--- config.mk ---
export PLATFORM = ihp-sg13g2
export DESIGN_NAME = apb_req_arbiter_flat
export DESIGN_NICKNAME = d
export VERILOG_FILES = /design/src/rtl/apb_arb_pkg.sv /design/src/rtl/apb_req_arbiter_if.sv /design/src/rtl/apb_rr_arbiter.sv /design/src/rtl/apb_req_arbiter.sv /design/src/flat_wrapper.sv
export SDC_FILE = /design/constraint.sdc
export NUM_CORES = 1
export LEC_CHECK = 0
export BUFFER_PORTS_ARGS = -buffer_cell sg13g2_buf_2
export CAP_MARGIN = 20
export CORE_MARGIN = 17
export CORE_UTILIZATION = 44
export DETAILED_ROUTE_END_ITERATION = 6
export PLACE_DENSITY = 0.83
export RECOVER_POWER = 25
export SKIP_LAST_GASP = 1
export SYNTH_ARGS = -nofsm -noshare
export SYNTH_HDL_FRONTEND = slang
export SYNTH_SLANG_ARGS = --single-unit
export TNS_END_PERCENT = 10
--- constraint.sdc ---
create_clock -name clk -period 1.8 [get_ports clk]
set_clock_uncertainty 0.05 [all_clocks]
set_input_delay 0 -clock clk [delete_from_list [all_inputs] [get_ports clk]]
set_output_delay 0 -clock clk [all_outputs]
set_load 0.01 [all_outputs]
--- src/rtl/apb_arb_pkg.sv ---
// Shared types, default sizes and the round-robin pick helper for the
// APB request arbiter.
package apb_arb_pkg;

   // Largest supported requester count; rr_pick works on this fixed width.
   localparam int MAX_REQ     = 8;
   localparam int DEF_NREQ    = 4;
   localparam int DEF_ADDR_W  = 32;
   localparam int DEF_DATA_W  = 32;
   localparam int DEF_TIMEOUT = 255;

   typedef enum logic [1:0] {
      IDLE,
      ISSUE,
      WAIT,
      RESP
   } arb_state_e;

   // Returns the one-hot winner: the first set bit of req at or after ptr,
   // searching upward and wrapping from nreq-1 back to 0.
   function automatic logic [MAX_REQ-1:0] rr_pick(input logic [MAX_REQ-1:0] req,
                                                  input logic [2:0]         ptr,
                                                  input int                 nreq);
      logic [MAX_REQ-1:0] win;
      logic               found;
      logic [3:0]         idx;
      win   = '0;
      found = 1'b0;
      for (int i = 0; i < MAX_REQ; i++) begin
         // ptr < nreq and i < nreq, so one subtraction is enough to wrap.
         idx = {1'b0, ptr} + 4'(i);
         if (idx >= 4'(nreq)) idx = idx - 4'(nreq);
         if (i < nreq && !found && req[idx[2:0]]) begin
            win[idx[2:0]] = 1'b1;
            found         = 1'b1;
         end
      end
      return win;
   endfunction

endpackage

--- src/rtl/apb_req_arbiter_if.sv ---
// Command port between the arbiter (master) and the APB bridge (slave).
interface apb_req_arbiter_if
   import apb_arb_pkg::*;
#(
   parameter int ADDR_W = DEF_ADDR_W,
   parameter int DATA_W = DEF_DATA_W
);
   logic              start;
   logic              wr;
   logic [ADDR_W-1:0] address;
   logic [DATA_W-1:0] data_in;
   logic [DATA_W-1:0] data_out;
   logic              done;

   modport master (output start, wr, address, data_in, input data_out, done);
   modport slave  (input start, wr, address, data_in, output data_out, done);
endinterface

--- src/rtl/apb_rr_arbiter.sv ---
// Pure combinational round-robin picker: one-hot winner plus its index.
module apb_rr_arbiter
   import apb_arb_pkg::*;
#(
   parameter int  NREQ  = DEF_NREQ,
   localparam int PTR_W = $clog2(NREQ)
) (
   input  logic [NREQ-1:0]  req,
   input  logic [PTR_W-1:0] ptr,
   output logic [NREQ-1:0]  gnt_oh,
   output logic [PTR_W-1:0] gnt_idx
);

   logic [MAX_REQ-1:0] pick;

   // Pick the winner and encode its position.
   always_comb begin
      // NOTE: every always_comb output gets a default first so no path leaves it unassigned (no latch).
      pick    = rr_pick(MAX_REQ'(req), 3'(ptr), NREQ);
      gnt_oh  = pick[NREQ-1:0];
      gnt_idx = '0;
      for (int i = 0; i < NREQ; i++) begin
         if (pick[i]) gnt_idx = PTR_W'(i);
      end
   end

   // Bits above NREQ are always zero because req is zero-extended.
   wire unused_pick = ^pick;

endmodule

--- src/rtl/apb_req_arbiter.sv ---
// Round-robin arbiter/sequencer sharing one APB bridge command port among
// NREQ requesters. Optional WAIT timeout: define APB_ARB_TIMEOUT_EN.
module apb_req_arbiter
   import apb_arb_pkg::*;
#(
   parameter int NREQ    = DEF_NREQ,
   parameter int ADDR_W  = DEF_ADDR_W,
   parameter int DATA_W  = DEF_DATA_W,
   parameter int TIMEOUT = DEF_TIMEOUT
) (
   input  logic                   clk,
   input  logic                   rst_n,
   input  logic [NREQ-1:0]        req,
   input  logic [NREQ-1:0]        req_wr,
   input  logic [NREQ*ADDR_W-1:0] req_addr,
   input  logic [NREQ*DATA_W-1:0] req_wdata,
   output logic [NREQ-1:0]        gnt,
   output logic [NREQ-1:0]        rsp_valid,
   output logic [DATA_W-1:0]      rsp_rdata,
   output logic                   rsp_err,
   apb_req_arbiter_if.master      bridge
);

   localparam int PTR_W = $clog2(NREQ);

   arb_state_e        state;
   logic [PTR_W-1:0]  ptr;
   logic [NREQ-1:0]   pick_oh;
   logic [PTR_W-1:0]  pick_idx;
   logic              start_q;
   logic              wr_q;
   logic [ADDR_W-1:0] address_q;
   logic [DATA_W-1:0] data_in_q;

`ifdef APB_ARB_TIMEOUT_EN
   localparam int CNT_W = ($clog2(TIMEOUT + 1) > 8) ? $clog2(TIMEOUT + 1) : 8;
   logic [CNT_W-1:0]  wait_cnt;
   logic              rsp_err_q;
`endif

   apb_rr_arbiter #(.NREQ(NREQ)) u_pick (
      .req     (req),
      .ptr     (ptr),
      .gnt_oh  (pick_oh),
      .gnt_idx (pick_idx)
   );

   // Arbitration FSM with registered command and response outputs.
   always_ff @(posedge clk or negedge rst_n) begin
      if (!rst_n) begin
         state     <= IDLE;
         ptr       <= '0;
         gnt       <= '0;
         rsp_valid <= '0;
         rsp_rdata <= '0;
         start_q   <= 1'b0;
         wr_q      <= 1'b0;
         address_q <= '0;
         data_in_q <= '0;
`ifdef APB_ARB_TIMEOUT_EN
         wait_cnt  <= '0;
         rsp_err_q <= 1'b0;
`endif
      end else begin
         // NOTE: sequential state uses non-blocking assignments so every register sees pre-edge values.
         start_q   <= 1'b0;
         rsp_valid <= '0;
         case (state)
            IDLE: begin
               if (|req) begin
                  gnt       <= pick_oh;
                  wr_q      <= req_wr[pick_idx];
                  address_q <= req_addr[pick_idx*ADDR_W +: ADDR_W];
                  data_in_q <= req_wdata[pick_idx*DATA_W +: DATA_W];
                  ptr       <= (pick_idx == PTR_W'(NREQ - 1)) ? '0 : pick_idx + 1'b1;
                  start_q   <= 1'b1;
                  state     <= ISSUE;
               end
            end
            ISSUE: begin
`ifdef APB_ARB_TIMEOUT_EN
               wait_cnt <= '0;
`endif
               state    <= WAIT;
            end
            WAIT: begin
               if (bridge.done) begin
                  rsp_valid <= gnt;
                  rsp_rdata <= bridge.data_out;
`ifdef APB_ARB_TIMEOUT_EN
                  rsp_err_q <= 1'b0;
`endif
                  state     <= RESP;
               end
`ifdef APB_ARB_TIMEOUT_EN
               else if (wait_cnt == CNT_W'(TIMEOUT)) begin
                  rsp_valid <= gnt;
                  rsp_rdata <= '0;
                  rsp_err_q <= 1'b1;
                  state     <= RESP;
               end else begin
                  wait_cnt <= wait_cnt + 1'b1;
               end
`endif
            end
            RESP: begin
               gnt   <= '0;
               state <= IDLE;
            end
            default: state <= IDLE;
         endcase
      end
   end

   assign bridge.start   = start_q;
   assign bridge.wr      = wr_q;
   assign bridge.address = address_q;
   assign bridge.data_in = data_in_q;

`ifdef APB_ARB_TIMEOUT_EN
   assign rsp_err = rsp_err_q;
`else
   assign rsp_err = 1'b0;
   localparam int unused_timeout = TIMEOUT;
`endif

endmodule

--- src/flat_wrapper.sv ---
// flat-port wrapper written by rule: the top's interface ports become plain ports
module apb_req_arbiter_flat import apb_arb_pkg::*;
#(
   parameter int NREQ    = DEF_NREQ,
   parameter int ADDR_W  = DEF_ADDR_W,
   parameter int DATA_W  = DEF_DATA_W,
   parameter int TIMEOUT = DEF_TIMEOUT
)
  (clk, rst_n, req, req_wr, req_addr, req_wdata, gnt, rsp_valid, rsp_rdata, rsp_err, bridge_start, bridge_wr, bridge_address, bridge_data_in, bridge_data_out, bridge_done);
  apb_req_arbiter_if #(.ADDR_W(ADDR_W), .DATA_W(DATA_W)) bridge_i ();
  input  logic clk;
  input  logic rst_n;
  input  logic [NREQ-1:0] req;
  input  logic [NREQ-1:0] req_wr;
  input  logic [NREQ*ADDR_W-1:0] req_addr;
  input  logic [NREQ*DATA_W-1:0] req_wdata;
  output logic [NREQ-1:0] gnt;
  output logic [NREQ-1:0] rsp_valid;
  output logic [DATA_W-1:0] rsp_rdata;
  output logic rsp_err;
  output wire logic [$bits(bridge_i.start)-1:0] bridge_start;
  output wire logic [$bits(bridge_i.wr)-1:0] bridge_wr;
  output wire logic [$bits(bridge_i.address)-1:0] bridge_address;
  output wire logic [$bits(bridge_i.data_in)-1:0] bridge_data_in;
  input wire logic [$bits(bridge_i.data_out)-1:0] bridge_data_out;
  input wire logic [$bits(bridge_i.done)-1:0] bridge_done;
  assign bridge_start = bridge_i.start;
  assign bridge_wr = bridge_i.wr;
  assign bridge_address = bridge_i.address;
  assign bridge_data_in = bridge_i.data_in;
  assign bridge_i.data_out = bridge_data_out;
  assign bridge_i.done = bridge_done;
  apb_req_arbiter #(.NREQ(NREQ), .ADDR_W(ADDR_W), .DATA_W(DATA_W), .TIMEOUT(TIMEOUT)) u_core (.clk(clk), .rst_n(rst_n), .req(req), .req_wr(req_wr), .req_addr(req_addr), .req_wdata(req_wdata), .gnt(gnt), .rsp_valid(rsp_valid), .rsp_rdata(rsp_rdata), .rsp_err(rsp_err), .bridge(bridge_i));
endmodule
Word-level counts from Yosys, hierarchy flattened

Cells that the tools add are included.

ROM bits: 0
Word-level logic and storage cells: 100
Output and inout bits: 107
Bits in registers: 110
Memory bits (writable): 0
Input bits: 299
Bits in latches: 0
Memories kept: 0

Bitwise gates (word level): 3
Reduce and logical (&&, ||, !) cells: 17
Order comparisons: 13
Add/sub/neg operators: 8
Mux-type cells: 42
Multipliers: 0
Divide/modulo/power cells: 0
Shift operators: 2
Equality and inequality tests: 6

Operators with widths:

| operator                                                                     | count |
|---|---|
| 128-bit by 8-bit variable part select with 32-bit output                     | 2 |
| 4-bit two-way mux                                                            | 7 |
| 3-bit by 4-bit less-than comparator with 1-bit output, second input constant | 4 |
| 1-bit two-way mux                                                            | 15 |
| 1-bit binary-select mux with 3-bit select                                    | 4 |
| 1-bit demux with 3-bit select                                                | 4 |
| 3-bit by 1-bit >= comparator with 1-bit output, second input constant        | 4 |
| 3-bit two-way mux                                                            | 4 |
| 4-bit bitwise OR                                                             | 3 |
| 2-bit two-way mux                                                            | 5 |
| 3-bit >= comparator, second input constant                                   | 3 |
| 3-bit subtractor, second input constant                                      | 3 |
| 2-bit case mux with 4 select lines                                           | 1 |
| 4-bit case mux with 2 select lines                                           | 1 |
| 2-bit AND reduction                                                          | 4 |
| 1-bit logical AND                                                            | 7 |
| 2-bit by 2-bit adder with 3-bit output, second input constant                | 2 |
| 2-bit equality test, second input constant                                   | 3 |
| 4-bit OR reduction                                                           | 1 |
| 2-bit by 1-bit adder with 3-bit output, second input constant                | 1 |
| 2-bit by 3-bit >= comparator with 1-bit output, second input constant        | 1 |
| 1-bit zero test                                                              | 3 |
| 2-bit by 3-bit less-than comparator with 1-bit output, second input constant | 1 |
| 2-bit by 3-bit subtractor with 3-bit output, second input constant           | 1 |
| other kinds (7)                                                              | 7 |

Logic depth before layout (Yosys ltp)

Gate-level depths: netlist of the first run.

Depth in word-level cells: 19
Mapped depth: 10

Modules after synthesis

From an unflattened synthesis of the first run, not the netlist that was laid out.

Cell total of the unflattened synthesis: 356
Area, all modules: 11,093.2 sq um

Modules (own cells, without submodules):

| module          | area each (sq um) | instances | cells each |
|---|---|---|---|
| apb_req_arbiter | 10,779.4          | 1         | 325 |
| apb_rr_arbiter  | 313.9             | 1         | 31 |

Least setup slack after synthesis of the first run

No wires, ideal clock.

Path type: register -> register
From: reg u_core.ptr[0]
To: reg u_core.address_q[0], in the netlist u_core.bridge.address[0]
Data arrival time: 939 ps
Slack: 673 ps
Clock period less this slack: 1,127 ps
Buffers on the path: 4
Data required time: 1,612 ps
Cell stages (with the launch flop): 10
Path through: dfrbpq_1 -> nand2b_1 -> nand4_1 -> buf_4 -> nand2_2 -> buf_8 -> buf_16 -> buf_8 -> a21oi_1 -> a221oi_1

Longest elaborated chain between the ends: 18
Elaborated cells on any way between the ends: 63
Those cells by class: add/sub: 7; order compare: 12; shift: 1; mux: 30; bitwise: 3; reduce/logical: 10

Ends and longest elaborated chain:

| element                                                                                        | RTL line              | RTL |
|---|---|---|
| from (decl)                                                                                    | apb_req_arbiter.sv:27 | `logic [PTR_W-1:0] ptr;` |
| from (signal assigned)                                                                         | apb_req_arbiter.sv:75 | `ptr <= (pick_idx == PTR_W'(NREQ - 1)) ? '0 : pick_idx + 1'b1;` |
| branches (longest 13 deep; another with 3-bit by 4-bit less-than comparator with 1-bit output) | -                     |  |
| 4-bit two-way mux (*)                                                                          | apb_arb_pkg.sv:33     | `if (i < nreq && !found && req[idx[2:0]]) begin` |
| 1-bit two-way mux                                                                              | apb_rr_arbiter.sv:23  | `if (pick[i]) gnt_idx = PTR_W'(i);` |
| 2-bit two-way mux                                                                              | apb_rr_arbiter.sv:23  |  |
| 2-bit two-way mux (*)                                                                          | apb_rr_arbiter.sv:23  |  |
| 128-bit by 8-bit variable part select with 32-bit output (*)                                   | apb_req_arbiter.sv:73 | `address_q <= req_addr[pick_idx*ADDR_W +: ADDR_W];` |
| to (signal assigned)                                                                           | apb_req_arbiter.sv:73 |  |
| to (decl)                                                                                      | apb_req_arbiter.sv:32 | `logic [ADDR_W-1:0] address_q;` |

Every way passes the cells marked *. The select of a mux whose other input is x is not followed.
A chain may end at the register's enable or synchronous reset.

Final worst setup path of the first run

From: reg u_core.ptr[1]
To: reg u_core.address_q[14], in the netlist u_core.bridge.address[14]

Same word-level chain as after synthesis.

==> summary.md, run 1 <==
| Metric | Value |
|---|---|
| Residual DRC | `0` |
| Post-synthesis instance total | `about 600` |
| Maximum Capacitance Violations | `0` |
| Worst setup EP type | `flop` |
| FP Rows | `41` |
| DR iter-0 viols | `about 1200` |
| Switching pwr | `4360 uW` |
| Worst-path clk slew | `approximately 30 ps` |
| CTS root buf | `buf_8` |
| TritonCTS sink count | `110` |
| Synthesized Nets | `between 800 and 900` |
| Top post-synthesis cells by area | `dfrbpq_1, a221oi_1, and3_1` |
| Yosys top cell area share | `around 50%` |
| Part of the power in registers | `42.3%` |
| Wire length of the first global-routing pass | `between 70000 and 80000 um` |
| WL/cell | `~42 um` |
| Fin area | `between 20000 and 25000 um^2` |
| PwrDens | `between 600 and 700 nW/um^2` |
| CTS tree | `done` |
| Sequential area share after synthesis | `roughly half` |
| Largest net degree at the start of global routing | `17` |
| Leak | `between 0.5 and 0.6 uW` |
| Mapped cell area | `roughly 11000 um^2` |
| Core ar. | `24500 um^2` |
| Commonest non-fill, non-tap cell in the layout | `buf_2` |
| Endpoints failing setup | `1` |
| Post-Route WL | `about 57000 um` |
| DR vias/cell | `~7` |
| Initial antenna violation count | `0` |
| Port Buffers | `404` |
| Die area | `around 37000 um^2` |
| Post-place setup slack | `107 ps` |
| Flops & latches, synth | `110` |
| Distinct cell type count after synthesis | `29` |
| # nets final | `between 1500 and 2000` |
| Final min period | `around 1900 ps` |
| Logic pwr share | `41.4%` |
| Post-route ant nets | `0` |
| Hold slack | `between 2 and 2.5 ps` |
| Worst EP arrival | `2010 ps` |
| Cell-internal power | `approximately 8500 uW` |
| Total CTS buffers | `17` |
| Worst-Margin Slew | `283 ps` |
| Switch share | `between 30% and 40%` |
| Ports | `around 410` |
| Clk pwr share | `between 10% and 20%` |
| Area grow syn2layout | `82.0%` |
| Placed Area | `14700 um^2` |
| Detailed placement HPWL | `30000 um` |
| Die height | `approximately 190 um` |
| Taps Inserted | `0` |
| Die extent in x | `about 190 um` |
| Synth warn | `1` |
| CTS max path bufs | `2` |
| FMAX | `0.521 GHz` |
| Initial Util | `between 40% and 50%` |
| Fin crit share | `107%` |
| 1st-pass router iterations | `5` |
| Relative slew slack | `between 80% and 90%` |
| Vias in the first global route | `between 8000 and 9000` |
| Synth Flop Type | `dfrbpq_1` |
| Most frequent cells in the layout | `buf_2, dlygate4sd3_1, buf_1` |
| Outcome | `complete, but fails checks` |
| Dominant cell type by area after synthesis | `dfrbpq_1` |
| Share of layout cells above drive strength 1 | `roughly 28%` |
| H-tree depth | `4` |
| Slew Viols, Final | `0` |
| Antenna diode count | `0` |
| Syn avg cell area | `between 15 and 20 um^2` |
| Final Hold Fails | `0` |
| Total track usage | `between 10% and 20%` |
| Startpoint types | `flop` |
| Pins over their fanout limit | `1` |
| RSZ-0062 raised after global routing | `true` |
| Failing checks | `fanout limit, setup timing` |
| Worst Path Required | `1890 ps` |
| Grt total ovfl | `0` |
| Worst-Skew Late Latency | `roughly 300 ps` |
| Final setup margin | `-118 ps` |
| Via count | `between 9000 and 10000` |
| CP max FO | `8` |
| Setup Crit Path Kind | `reg2reg` |
| Peak VDD IR | `slightly below 9 mV` |
| Final GP Congestion | `0.629` |
| Hold Path Class | `in2reg` |
## power groups by stage
stage | Sequential [uW] | Combinational [uW] | Clock [uW]
floorplan | 5500 | 2580 | 0
global placement | 5320 | 4350 | 0
detailed placement | 5350 | 4450 | 0
CTS | 5340 | 4800 | 2060
global route | 5510 | 5610 | 2190
finish | 5460 | 5340 | 2100
## worst paths after layout
path	endpoint	cells past startpoint	slack, ps	startpoint
min in group asynchronous	u_core.rsp_rdata[22]	2	320	rst_n
worst min register to register	u_core.rsp_valid[2]	1	260	u_core.gnt[2]
worst min-delay path	u_core.bridge.address[29]	5	2	req_addr[61]
worst max-delay path	u_core.bridge.address[14]	7	-120	u_core.ptr[1]
worst max register to register	u_core.bridge.address[14]	7	-120	u_core.ptr[1]
max in group asynchronous	u_core.bridge.data_in[2]	5	640	rst_n
## flip-flops by register name, summed over array words and instances, names as in the netlist
| register | flops |
|---|---|
| u_core.bridge.start | 1 |
| u_core.gnt | 4 |
| u_core.ptr | 2 |
| u_core.rsp_rdata | 32 |
| u_core.bridge.wr | 1 |
| u_core.bridge.data_in | 32 |
| u_core.rsp_valid | 4 |
| u_core.state | 2 |
| u_core.bridge.address | 32 |
## layer usage
metal / GRT usage [%] / vias to the layer above / wire (um)
Metal3: 24.9 / 1153 / 22400
Metal1: - / 3906 / -
Metal4: 3.51 / 30 / 9200
Metal5: 0 / - / 137
Metal2: 43.4 / 4668 / 25300
## synth_stat cells, types with 2 or more instances
cell,count
and3_1,65
a221oi_1,66
mux2_1,32
nand3_1,6
inv_1,5
dfrbpq_1,110
nor2_1,66
buf_8,17
inv_4,2
buf_1,16
nand2b_1,5
a21oi_1,66
and2_1,7
nand4_1,2
nor2b_1,2
nand2_1,6
buf_2,22
a21o_1,5
o21ai_1,10
buf_4,15
a22oi_1,66
## critical path: stages (launching register included)
cell	delay (ps)
dfrbpq_1	270
inv_4	70
o21ai_1	140
a21o_1	270
buf_1	250
a22oi_1	130
dlygate4sd3_1	420
a221oi_1	150
## kinds of logic (layout without fill, tap and decap cells)
family                 count (synthesis)  count (layout)  share of synthesized area [%]
AO/OA/AOI/OAI                        213             213                           21.9
XOR/XNOR                               1               1                          0.131
buffers and inverters                 78             845                           9.30
flip-flops                           110             110                           48.7
multiplexers                          32              32                           5.25
other                                  1               1                         0.0656
AND/OR/NAND/NOR                      164             164                           14.6
## timing repair
action	CTS	global route
setup buffers	0	2
hold endpoints to repair	102	61
hold buffers	215	78
gates resized for setup	0	4
setup endpoints to repair	0	33
## area by class of cell
cell class,count,area (um^2)
timing repair buffer,819,9300
sequential,110,5390
multi-input combinational,410,4640
fill,769,4320
clock buffer,17,749
inverter,7,49.0
clock inverter,2,10.9
tie,1,7.26
## per-stage QoR
stage          TNS [ps]  total power (uW)  util, %  instances
5_1_grt            -348             13300     82.3       1366
4_1_cts               0             12200     77.5       1286
2_1_floorplan         0              8080        -        599
6_report           -118             12900     82.3       1366
3_5_place_dp          0              9800     60.1       1052
3_3_place_gp          0              9670     60.1       1052
No activity file was read; power rests on OpenSTA's default activity.
==> run 2: changes to the inputs <==
Settings changed: CORE_UTILIZATION 44 to 50, PLACE_DENSITY 0.83 to 0.93, SKIP_LAST_GASP 1 to unset.
==> run 2 against run 1 <==
Effect of this change: highest routed layer unchanged; global-route usage increased by 4.0 points; combinational power is 13% higher; register-to-register slack lost 30 ps; the run still ends with fanout limit, setup timing unresolved; hold slack gained 1.9 ps; critical path depth is 1 higher; clock power is 2% higher.
==> summary.md, run 2 (synthesis results as in run 1) <==
| Metric | Value |
|---|---|
| Storage cell area | `5390 um^2 (about the same)` |
| Final min period | `1950 ps (+30.9 ps)` |
| Metal3 WL post-DR | `23900 um (+6.9%)` |
| Switch share | `36.2% (+2.4 points)` |
| Metal4 wire len | `15400 um (+68%)` |
| Relative slew slack | `87.9% (-0.83 points)` |
| Worst-Margin Slew | `304 ps (+20.8 ps)` |
| Worst reg-to-reg path cell count | `8 (+1)` |
| Crit-path max cell delay | `430 ps (about the same)` |
| Fin Setup TNS | `-1650 ps (-1540 ps)` |
| Worst hold path depth | `4 (-1)` |
| Hold Path End | `u_core.bridge.address[27]` |
| Initial Util | `52.0% (+6.7 points)` |
| R2r setup slk | `-150 ps (-30 ps)` |
| Setup Crit Path Kind | `reg2reg` |
| Hold Path Class | `in2reg` |
| Post-Route WL | `66100 um (+16%)` |
| Antenna diode count | `0 (unchanged)` |
| Residual DRC | `0 (unchanged)` |
| Worst setup EP type | `flop` |
| Grt total ovfl | `0 (unchanged)` |
| Failing checks | `fanout limit, setup timing` |
| RSZ-0062 raised after global routing | `true` |
| Share of layout cells above drive strength 1 | `32.7% (+4.7 points)` |
| Worst-Skew Late Latency | `300 ps (about the same)` |
| FP Rows | `38 (-7.3%)` |
| CTS root buf | `buf_8` |
| Most common cell type on the critical path | `buf_1` |
| Ports | `406 (unchanged)` |
| Worst-path clk slew | `30 ps (about the same)` |
| Area grow syn2layout | `83.4%` |
| H-tree depth | `4 (unchanged)` |
| Die height | `183 um (-5.1%)` |
| CP max FO | `7 (-1)` |
| Worst Path Required | `1900 ps (about the same)` |
| FMAX | `0.513 GHz (-1.6%)` |
| Cell-internal power | `8800 uW (+3.0%)` |
| Crit path cell chain | `nand2b_1 -> nand4_1 -> buf_1 -> buf_1 -> and3_1 -> a21oi_1 -> dlygate4sd3_1 -> a221oi_1` |
| Initial antenna violation count | `0 (unchanged)` |
| # nets final | `1669 (+0.24%)` |
| R2R Path End | `u_core.bridge.address[11]` |
| DR iter-0 viols | `1521 (+24%)` |
| Worst EP arrival | `2050 ps (+40 ps)` |
| Final Hold Fails | `0 (unchanged)` |
| 1st-pass router iterations | `5 (unchanged)` |
| Footprint of the multi-input gates | `4650 um^2 (about the same)` |
| Worst path bufs/invs | `3 (unchanged)` |
| Total CTS buffers | `17 (unchanged)` |
| PwrDens | `679 nW/um^2 (+6.1%)` |
| Fill count | `334 (-57%)` |
| Peak VDD IR | `10.0 mV (+16%)` |
| TritonCTS sink count | `110 (unchanged)` |
| Switching pwr | `4990 uW (+14%)` |
| Clk pwr share | `15.6% (-0.7 points)` |
| CTS max path bufs | `2 (unchanged)` |
| Largest net degree at the start of global routing | `17 (unchanged)` |
| Leak | `0.356 uW (-32%)` |
| Critical-path top delay cell | `dlygate4sd3_1` |
| Total track usage | `21.3% (+4.0 points)` |
| Most frequent cells in the layout | `buf_2, dlygate4sd3_1, buf_1` |
| Maximum Capacitance Violations | `0 (unchanged)` |
| Final setup margin | `-149 ps (-30.9 ps)` |
| Part of the power in registers | `40.7% (-1.6 points)` |
| CP startpoint | `u_core.ptr[0]` |
| Taps Inserted | `0 (unchanged)` |
| Top Family by Delay on Critical Path | `buffers and inverters` |
| WL/cell | `48.2 um (+15%)` |
| Cells after DPL | `1057 (+0.48%)` |
| Utilization after layout | `95.3% (+13 points)` |
| Final GP Congestion | `0.623 (-0.89%)` |
| Via count | `10600 (+8.4%)` |
| Slew Viols, Final | `0 (unchanged)` |
| Fin crit share | `108% (+1.7 points)` |
| Commonest non-fill, non-tap cell in the layout | `buf_2` |
| Vias in the first global route | `8791 (+3.2%)` |
| Wire length of the first global-routing pass | `77300 um (+9.0%)` |
| Die area | `33400 um^2 (-9.9%)` |
| CTS tree | `done` |
| Highest Signal Layer | `Metal5` |
| Reg2reg start | `u_core.ptr[0]` |
| Core ar. | `21300 um^2 (-13%)` |
| Metal2 Wirelength | `26000 um (+2.5%)` |
| Logic pwr share | `43.7% (+2.3 points)` |
| DR vias/cell | `7.72 (+8.1%)` |
| Port Buffers | `404 (unchanged)` |
| Endpoints failing setup | `29 (+28)` |
| Startpoint types | `flop` |
| Post-route ant nets | `0 (unchanged)` |
| Pins over their fanout limit | `1 (unchanged)` |
| Outcome | `complete, but fails checks` |
| Worst Hold Launch | `req_addr[91]` |
| Die extent in x | `183 um (-5.1%)` |
| Post-route insts no fill | `1370 (+0.29%)` |
| Detailed placement HPWL | `30700 um (+2.2%)` |
## run 2: power by group through the flow
| stage | Sequential (uW) | Combinational, uW | Clock [uW] |
|---|---|---|---|
| final | 5620 | 6020 | 2150 |
| after global routing | 5630 | 6200 | 2190 |
| after CTS | 5360 | 4910 | 2060 |
| after detailed placement | 5360 | 4420 | 0 |
| after global placement | 5300 | 4290 | 0 |
| after floorplan | 5500 | 2580 | 0 |
## run 2: stage by stage
step                      hold slack [ps]  worst slack [ps]  power, uW  cell area [um^2]
final                                4.41              -149      13800             20300
after global routing                -3.00              -174      14000             20300
after CTS                           -95.7              15.1      12300             19000
after detailed placement              147               215       9780             14700
after global placement                149               330       9590             14700
after floorplan                      47.0               673       8080             11100
## run 2: cell type report
type / count / area share, %
clock buffers: 17 / 3.69
tie cells: 1 / 0.0358
repair buffers: 823 / 46.5
multi-input cells: 410 / 22.9
inverters: 7 / 0.241
flip-flops and latches: 110 / 26.6
clock inverters: 2 / 0.0536
## run 2: worst register-to-register path, stage by stage, from the launching register on
cell,delay (ps)
dfrbpq_2,210
nand2b_1,130
nand4_1,230
buf_1,200
buf_1,190
and3_1,150
a21oi_1,130
dlygate4sd3_1,430
a221oi_1,80
## run 2: how the worst max path moves through the flow
stage / depth (start not counted) / end
6_report: 8 / u_core.bridge.address[11]
5_1_grt: 8 / u_core.bridge.address[11]
4_1_cts: 9 / u_core.bridge.data_in[21]
3_5_place_dp: 8 / u_core.bridge.data_in[2]
3_3_place_gp: 7 / u_core.bridge.address[23]
2_1_floorplan: 9 / u_core.bridge.address[0]
## run 2: metal layers
layer | global-route usage [%] | vias up
Metal5 | 0.189 | -
Metal2 | 53.6 | 4909
Metal3 | 28.2 | 1673
Metal1 | - | 3902
Metal4 | 7.06 | 96
## run 2: timing repair
action	in CTS	in global routing
setup endpoints to repair	0	19
gates resized for setup	0	21
hold endpoints to repair	101	59
setup buffers	0	3
hold buffers	216	76
==> run 3: changes to the inputs <==
Clock period 1.8 ns to 2.4 ns, I/O delays scaled along.
==> run 3 against run 2 <==
Effect of this change: the flow still finishes with violations (fanout limit, setup timing); clock power down 25%; first-iteration DRC count up 12%; combinational power down 12%; clock-buffer cell count unchanged; final cell count down 4.5%; utilization down 4.7 points; sequential power down 26%; worst setup slack better by 15 ps; highest routed layer unchanged.
==> summary.md, run 3 (synthesis results as in run 1) <==
| Metric | Value |
|---|---|
| Taps Inserted | `0 (unchanged)` |
| Worst-Margin Slew | `289 ps (-14.8 ps)` |
| Fill count | `523 (+57%)` |
| Initial antenna violation count | `0 (unchanged)` |
| Setup Crit Path Kind | `reg2reg` |
| WL/cell | `45.5 um (-5.6%)` |
| Endpoints failing setup | `18 (-38%)` |
| Initial Util | `52.0% (unchanged)` |
| FP Rows | `38 (unchanged)` |
| Failing checks | `fanout limit, setup timing` |
| RSZ-0062 raised after global routing | `true` |
| Total track usage | `20.3% (-1.1 points)` |
| Final GP Congestion | `0.619 (-0.71%)` |
| Die height | `183 um (unchanged)` |
| GR Layer Usage Metal2 | `51.4% (-2.2 points)` |
| Metal2 Wirelength | `24600 um (-5.4%)` |
| Worst Path Required | `2530 ps (+630 ps)` |
| Core ar. | `21300 um^2 (unchanged)` |
| Fin Setup TNS | `-873 ps (+782 ps)` |
| Vias in the first global route | `8546 (-2.8%)` |
| Wire length of the first global-routing pass | `74000 um (-4.3%)` |
| Port Buffers | `404 (unchanged)` |
| Grt total ovfl | `0 (unchanged)` |
| Slew Viols, Final | `0 (unchanged)` |
| FMAX | `0.395 GHz (-23%)` |
| Peak VDD IR | `9.53 mV (-5.0%)` |
| Final Hold Fails | `0 (unchanged)` |
| Post-route ant nets | `0 (unchanged)` |
| Leak | `0.377 uW (+5.9%)` |
| Largest net degree at the start of global routing | `17 (unchanged)` |
| Worst setup EP type | `flop` |
| DR vias/cell | `7.39 (-4.3%)` |
| DR iter-0 viols | `1697 (+12%)` |
| Worst hold path depth | `3 (-1)` |
| Cells after DPL | `1041 (-1.5%)` |
| Metal4 wire len | `11700 um (-24%)` |
| # nets final | `1607 (-3.7%)` |
| Metal3 WL post-DR | `22900 um (-4.1%)` |
| Worst reg-to-reg path cell count | `12 (+4)` |
| Worst-Skew Late Latency | `300 ps (about the same)` |
| CTS root buf | `buf_8` |
| Post-Route WL | `59500 um (-9.9%)` |
| Metal3 Resource Use GR | `27.9% (-0.30 points)` |
| Post-route insts no fill | `1308 (-4.5%)` |
| Final setup margin | `-133 ps (+15.4 ps)` |
| Antenna diode count | `0 (unchanged)` |
| Total CTS buffers | `17 (unchanged)` |
| H-tree depth | `4 (unchanged)` |
| Post-place setup slack | `661 ps (+447 ps)` |
| Outcome | `complete, but fails checks` |
| Utilization after layout | `90.5% (-4.7 points)` |
| Worst-path clk slew | `30 ps (about the same)` |
| Worst EP arrival | `2660 ps (+610 ps)` |
| CTS max path bufs | `2 (unchanged)` |
| Metal4 Use GR | `5.05% (-2.0 points)` |
| PwrDens | `576 nW/um^2 (-15%)` |
| 1st-pass router iterations | `5 (unchanged)` |
| Detailed placement HPWL | `30400 um (-0.71%)` |
| Pins over their fanout limit | `1 (unchanged)` |
| Residual DRC | `0 (unchanged)` |
| Area grow syn2layout | `74.2%` |
| Maximum Capacitance Violations | `0 (unchanged)` |
| Ports | `406 (unchanged)` |
| Startpoint types | `flop` |
| Final min period | `2530 ps (+585 ps)` |
| Hold slack | `63.3 ps (+58.9 ps)` |
| Via count | `9670 (-8.6%)` |
| CTS tree | `done` |
| Fin crit share | `106% (-2.7 points)` |
| Most frequent cells in the layout | `buf_2, dlygate4sd3_1, buf_1` |
| Commonest non-fill, non-tap cell in the layout | `buf_2` |
| Share of layout cells above drive strength 1 | `29.8% (-2.9 points)` |
| Relative slew slack | `88.5% (+0.59 points)` |
| TritonCTS sink count | `110 (unchanged)` |
| CP max FO | `8 (+1)` |
| Most crowded layer after global routing | `Metal2` |
| Die extent in x | `183 um (unchanged)` |
| Hold Path Class | `in2reg` |
| Die area | `33400 um^2 (unchanged)` |
[run 3: changes by cell type in the layout (fill, tap and decap cells not counted), sizes merged]
| cell | delta |
|---|---|
| dlygate4sd3 | -49 |
| buf | -15 |
| dlygate4sd2 | +2 |
[run 3: final timing paths]
path	start	end	slack, ps
worst max register to register	u_core.ptr[0]	u_core.bridge.data_in[28]	-130
max in group asynchronous	rst_n	u_core.bridge.data_in[12]	980
min in group asynchronous	rst_n	u_core.rsp_rdata[23]	410
worst min register to register	u_core.gnt[1]	u_core.rsp_valid[1]	280
worst min-delay path	bridge_done	u_core.rsp_valid[0]	60
worst max-delay path	u_core.ptr[0]	u_core.bridge.data_in[28]	-130
[run 3: power by group]
| group | switching, uW | internal [uW] |
|---|---|---|
| Combinational | 2630 | 2690 |
| Clock | 608 | 1000 |
| Sequential | 469 | 3710 |
[run 3: final cells by class]
class	count	area [um^2]	area share [%]
Clock buffer	17	749	3.89
Sequential cell	110	5390	27.9
Multi-Input combinational cell	410	4650	24.1
Clock inverter	2	10.9	0.0564
Timing Repair Buffer	761	8430	43.7
Inverter	7	49.0	0.254
Tie cell	1	7.26	0.0376
[run 3: repair_timing]
action | in CTS | in global routing
endpoints found under the setup margin | 0 | 53
hold endpoints to repair | 106 | 16
resized for setup | 0 | 28
hold buffers | 215 | 30
setup buffers | 0 | 4
[run 3: layer usage]
metal / share of wire, % / vias to the layer above
Metal1: - / 3776
Metal2: 41 / 4534
Metal3: 38 / 1290
Metal4: 20 / 70
Metal5: 0.62 / -
[run 3: through the flow]
step | power, uW | cell area, um^2
after global routing | 11400 | 19300
after floorplan | 6060 | 11100
after global placement | 7140 | 14600
final | 11100 | 19300
after CTS | 10100 | 18800
after detailed placement | 7290 | 14600
[run 3: worst max-delay path, cell delays in order (launching register included)]
cell and delay (ps):
dfrbpq_1 230, nand2b_2 170, nand4_1 60, buf_2 110, buf_2 130, buf_4 130, buf_4 130, buf_2 130
and3_1 130, a21oi_1 40, dlygate4sd3_1 420, a221oi_1 240, dlygate4sd3_1 430
